## config.mk

```make
export PLATFORM = ihp-sg13g2
export DESIGN_NAME = perceptron_trainer
export DESIGN_NICKNAME = d
export VERILOG_FILES = /design/src/rtl/perceptron_trainer.sv
export SDC_FILE = /design/constraint.sdc
export NUM_CORES = 2
export LEC_CHECK = 0
export ABC_CLOCK_PERIOD_IN_PS = 10720
export BUFFER_PORTS_ARGS = -buffer_cell sg13g2_buf_4
export CAP_MARGIN = 10
export CELL_PAD_IN_SITES_DETAIL_PLACEMENT = 1
export CELL_PAD_IN_SITES_GLOBAL_PLACEMENT = 1
export CORE_ASPECT_RATIO = 1.5
export CORE_UTILIZATION = 25
export DETAILED_ROUTE_END_ITERATION = 6
export GPL_ROUTABILITY_DRIVEN = 0
export HOLD_SLACK_MARGIN = 0.12
export PLACE_DENSITY_LB_ADDON = 0.1
export SYNTH_ARGS = -nofsm -noshare
export SYNTH_HDL_FRONTEND = slang
export SYNTH_SLANG_ARGS = --single-unit
```

## constraint.sdc

```tcl
create_clock -name clk -period 10.72 [get_ports clk]
set_clock_uncertainty 0.2 [all_clocks]
set_input_delay 0.536 -clock clk [delete_from_list [all_inputs] [get_ports clk]]
set_output_delay 0.536 -clock clk [all_outputs]
set_load 0.01 [all_outputs]
```

## src/rtl/perceptron_trainer.sv

```systemverilog
// perceptron_trainer: perceptron learning-rule engine, one shared saturating fixed-point multiplier and adder,
// walks IDLE->SCALE->UPD1->UPD2->UPDB->DONE per sample and counts misclassified samples.
module perceptron_trainer #(
  parameter int SIGN = 1,
  parameter int Q_M = 15,
  parameter int Q_N = 16,
  parameter logic [SIGN+Q_M+Q_N-1:0] BIAS = 32'h0001_0000,
  parameter logic [SIGN+Q_M+Q_N-1:0] LR = 32'h0000_8000,
  parameter logic [SIGN+Q_M+Q_N-1:0] W1_INIT = 32'h0000_0000,
  parameter logic [SIGN+Q_M+Q_N-1:0] W2_INIT = 32'h0000_0000,
  parameter logic [SIGN+Q_M+Q_N-1:0] WB_INIT = 32'h0000_0000,
  parameter int CNT_W = 16
) (
  input  logic                      clk,
  input  logic                      rst_n,
  input  logic                      in_valid,
  output logic                      in_ready,
  input  logic [SIGN+Q_M+Q_N-1:0]   x1_in,
  input  logic [SIGN+Q_M+Q_N-1:0]   x2_in,
  input  logic [SIGN+Q_M+Q_N-1:0]   target,
  input  logic [SIGN+Q_M+Q_N-1:0]   prediction,
  input  logic                      load_en,
  input  logic [SIGN+Q_M+Q_N-1:0]   w1_load,
  input  logic [SIGN+Q_M+Q_N-1:0]   w2_load,
  input  logic [SIGN+Q_M+Q_N-1:0]   wb_load,
  input  logic                      clear_count,
  output logic [SIGN+Q_M+Q_N-1:0]   w1,
  output logic [SIGN+Q_M+Q_N-1:0]   w2,
  output logic [SIGN+Q_M+Q_N-1:0]   wb,
  output logic                      update_done,
  output logic [CNT_W-1:0]          err_count
);
  localparam int W = SIGN + Q_M + Q_N;
  localparam logic [2:0] IDLE = 3'd0, SCALE = 3'd1, UPD1 = 3'd2, UPD2 = 3'd3, UPDB = 3'd4, DONE = 3'd5;
  localparam logic [W-1:0] MAXV = {1'b0, {(W-1){1'b1}}};
  localparam logic [W-1:0] MINV = {1'b1, {(W-1){1'b0}}};

  logic [2:0] state_q, state_d;
  logic [W-1:0] w1_q, w1_d, w2_q, w2_d, wb_q, wb_d;
  logic [W-1:0] x1_q, x1_d, x2_q, x2_d, err_q, err_d, es_q, es_d;
  logic [CNT_W-1:0] cnt_q, cnt_d;
  logic [W-1:0] mul_a, mul_b, mul_r, add_a, add_b, add_r;
  logic signed [2*W-1:0] prod, prod_sh;
  logic [W:0] sum;
  logic sub;

  // Shared datapath: operands steered by state; IDLE reuses the adder to form target - prediction.
  always_comb begin
    mul_a = state_q == SCALE ? LR : es_q;
    mul_b = state_q == SCALE ? err_q : state_q == UPD1 ? x1_q : state_q == UPD2 ? x2_q : BIAS;
    prod = $signed({{W{mul_a[W-1]}}, mul_a}) * $signed({{W{mul_b[W-1]}}, mul_b});
    prod_sh = prod >>> Q_N;
    mul_r = (&prod_sh[2*W-1:W-1] | ~|prod_sh[2*W-1:W-1]) ? prod_sh[W-1:0] : prod_sh[2*W-1] ? MINV : MAXV;
    sub = state_q == IDLE;
    add_a = sub ? target : state_q == UPD1 ? w1_q : state_q == UPD2 ? w2_q : wb_q;
    add_b = sub ? prediction : mul_r;
    sum = {add_a[W-1], add_a} + (sub ? ~{add_b[W-1], add_b} : {add_b[W-1], add_b}) + {{W{1'b0}}, sub};
    add_r = sum[W] == sum[W-1] ? sum[W-1:0] : sum[W] ? MINV : MAXV;
  end

  always_comb begin
    state_d = state_q;
    w1_d = w1_q;
    w2_d = w2_q;
    wb_d = wb_q;
    x1_d = x1_q;
    x2_d = x2_q;
    err_d = err_q;
    es_d = es_q;
    cnt_d = cnt_q;
    case (state_q)
      IDLE: begin
        if (load_en) begin
          w1_d = w1_load;
          w2_d = w2_load;
          wb_d = wb_load;
        end else if (in_valid) begin
          x1_d = x1_in;
          x2_d = x2_in;
          err_d = add_r;
          state_d = SCALE;
        end
      end
      SCALE: begin
        es_d = mul_r;
        cnt_d = (err_q != '0 && ~&cnt_q) ? cnt_q + 1'b1 : cnt_q;
        state_d = UPD1;
      end
      UPD1: begin
        w1_d = add_r;
        state_d = UPD2;
      end
      UPD2: begin
        w2_d = add_r;
        state_d = UPDB;
      end
      UPDB: begin
        wb_d = add_r;
        state_d = DONE;
      end
      default: state_d = IDLE;
    endcase
    if (clear_count) cnt_d = '0;
  end

  always_ff @(posedge clk or negedge rst_n) begin
    if (!rst_n) begin
      state_q <= IDLE;
      w1_q <= W1_INIT;
      w2_q <= W2_INIT;
      wb_q <= WB_INIT;
      x1_q <= '0;
      x2_q <= '0;
      err_q <= '0;
      es_q <= '0;
      cnt_q <= '0;
    end else begin
      state_q <= state_d;
      w1_q <= w1_d;
      w2_q <= w2_d;
      wb_q <= wb_d;
      x1_q <= x1_d;
      x2_q <= x2_d;
      err_q <= err_d;
      es_q <= es_d;
      cnt_q <= cnt_d;
    end
  end

  assign in_ready = state_q == IDLE;
  assign update_done = state_q == DONE;
  assign w1 = w1_q;
  assign w2 = w2_q;
  assign wb = wb_q;
  assign err_count = cnt_q;
endmodule
```

==> flow_summary.yaml <==
status:
  status: "finished, violations left"
  violations: "max-fanout violations, negative setup slack"
yosys:
  synth_fp_nets: 13900
  ys_warn_count: 1
  synthTopCellsByArea: "xnor2_1 15%, o21ai_1 7.9%, dfrbpq_1 7.8%"
  syn-cell-area_sq_um: 152000
  syn_inst: 13700
  ys_ff_latch: 243
  syn_area_per_cell_sq_um: 11.1
  ys_seq_area_frac: 0.0784
  synth.largest_area_cell: "xnor2_1"
  ys.flop_type: "dfrbpq_1"
  synth.top_cell.area_share: 0.146
  synth.distinct_cells: 43
clocking:
  cts-root-buf: "buf_16"
  cts_buffers: 40
  path_clk_slew_ns: 0.04
  clock_latency_ns: 0.31
  clk_path_buf_depth: 3
  cts_tree: "built"
  cts.sinks: 243
  htree_levels: 3
routing:
  drt_iter0_markers: 9954
  drt_pass1_iterations: 5
  via_count: 111000
  vias_per_cell: 6.61
  wire_per_inst_microns: 42.1
  drc_errors: 0
  wl_microns: 708000
  drtAntennaViolNets: 0
timing:
  fin_crit_sh: 1.03
  period_minus_slack_ns: 11.02
  relSlewSlack: 0.560
  holdWs_ns: 0.114
  setup_slack_ns: -0.300
  drv_fanout: 1
  tns_ns: -25.17
  setup_viol: 128
  hold_viol_final: 0
  worst_pin_slew_ns: 1.10
  rsz0062_at_grt: "yes"
  slew_violations: 0
  clock.fmax_mhz: 90.7
final_layout:
  drive_gt1_frac: 0.117
  stdcell_count: 16800
  nNetsFinal: 17000
  fillers: 47700
  final_cell_mix: "3648 x buf_1, 1528 x xnor2_1, 1323 x o21ai_1, 1205 x nand2_1, 913 x nor2_1"
  syn2layout_area_growth_pct: 20.4
  multi_input_area_sq_um: 118000
  mostFrequentLayoutCell: "buf_1"
  seqCellArea_sq_um: 11900
die:
  die_w_microns: 672
  core_sq_um: 606000
  initial_core_util: 0.251
  fp-row-count: 252
  n_tap_cell: 0
  io_pins: 343
  die-area_sq_um: 665000
  fp.dieH_microns: 990
worst_setup_path:
  slowest_delay_ns: 0.52
  rrSetupSlack_ns: -0.30
  crit_required_ns: 10.70
  r2r-end: "w2[30]"
  cp_max_fo: 8
  cp.arrival_ns: 11.00
  crit_type: "register to register"
  rr_startpoint: "state_q[1]"
  rr_worst_depth: 78
  slowest_stage: "xor2_1"
  crit_top_cell: "o21ai_1"
  critPathLaunchType: "register"
  crit_path_end_kind: "register"
global_routing:
  grtUsageTotal: 0.132
  grt_overflow: 0
  grt_max_degree: 9
  grt_pass1_wl_microns: 958000
  grt_pass1_vias: 106000
  antenna_found_initial: 27
placement:
  dp_cells: 16300
  io_buffers: 342
  place_ws_ns: -1.38
  dp_hpwl_microns: 629000
run:
  maxCapViolCount: 0
worst_hold_path:
  min_path_cells: 2
  hold_path_startpoint: "err_q[0]"
  hp-class: "register to register"
  hold-path-endpoint: "err_q[0]"
[flip-flops by register name (all words and copies together) (netlist names)]
register and count:
err_count 16, err_q 32, es_q 32, state_q 3
w1 32, w2 32, wb 32, x1_q 32
x2_q 32
[cell usage after synthesis (117+ instances only)]
| library cell | number |
|---|---|
| o21ai_1 | 1323 |
| a21oi_1 | 852 |
| dfrbpq_1 | 243 |
| xnor2_1 | 1528 |
| or3_1 | 117 |
| or2_1 | 298 |
| and3_1 | 124 |
| and2_1 | 321 |
| a22oi_1 | 366 |
| mux2_1 | 239 |
| nand4_1 | 328 |
| and4_1 | 126 |
| a21o_1 | 496 |
| nor3_1 | 244 |
| a221oi_1 | 281 |
| nor2b_1 | 492 |
| nand2_1 | 1239 |
| xor2_1 | 453 |
| nand2b_1 | 540 |
| inv_1 | 245 |
| buf_1 | 1238 |
| buf_2 | 431 |
| nor2_1 | 933 |
| buf_8 | 201 |
| nand3_1 | 374 |
| buf_4 | 241 |
[repair_timing]
item / in CTS / in global routing
setup buffers: 305 / 173
pin swaps: 197 / 228
hold endpoints to repair: 7 / 14
hold buffers: 5 / 14
gates resized for setup: 251 / 193
setup endpoints to repair: 128 / 128
gates cloned: 0 / 0
[metrics by stage]
stage                util  instance area (sq um)
floorplan               -                 152000
global placement    0.288                 174000
detailed placement  0.288                 175000
CTS                 0.298                 180000
global route        0.302                 183000
finish              0.302                 183000
[logic make-up (layout without fill, tap and decap cells)]
logic type | after synthesis | count (layout) | synth area share
simple gates | 5463 | 5463 | 0.322
compound gates | 3365 | 3365 | 0.229
buf+inv | 2382 | 5511 | 0.153
xor+xnor | 1981 | 1981 | 0.189
flops | 243 | 243 | 0.0784
mux | 242 | 242 | 0.0289
other cells | 0 | 2 | 0
[per-layer routing]
metal,global-route usage,up-vias,wire (microns)
Metal4,0.0358,108,81500
Metal3,0.165,5076,249000
Metal1,-,52200,-
Metal5,0.000349,-,1030
Metal2,0.346,53600,377000
[worst max-delay path by stage]
stage | startpoint | to | slack (ns) | cells after the start
final | state_q[1] | w2[30] | -0.30 | 78
after floorplan | state_q[0] | w1[30] | 2.01 | 79
after detailed placement | state_q[1] | w1[30] | -1.38 | 71
after CTS | state_q[1] | wb[31] | -0.16 | 78
after global routing | state_q[0] | err_q[30] | -1.12 | 82
after global placement | state_q[1] | w1[30] | -1.34 | 72
[worst max-delay path, delay by kind of cell, from the launching register on]
kind                   cells  cell delay (ns)
AO/OA/AOI/OAI             28             3.90
buffers and inverters     25             2.89
XOR/XNOR                  10             1.97
AND/OR/NAND/NOR           15             1.66
flip-flops                 1             0.21
[area by class of cell]
| cell class | count | area share |
|---|---|---|
| diodes | 2 | 0.0000595 |
| clock buffers | 42 | 0.0103 |
| clock inverters | 1 | 0.0000397 |
| inverters | 252 | 0.00775 |
| multi-input cells | 11100 | 0.644 |
| flip-flops and latches | 243 | 0.0651 |
| repair buffers | 5216 | 0.273 |
Power is left out: the tool's default activity adds up to more than one toggle a clock period on the data nets, which glitch-free logic cannot reach.
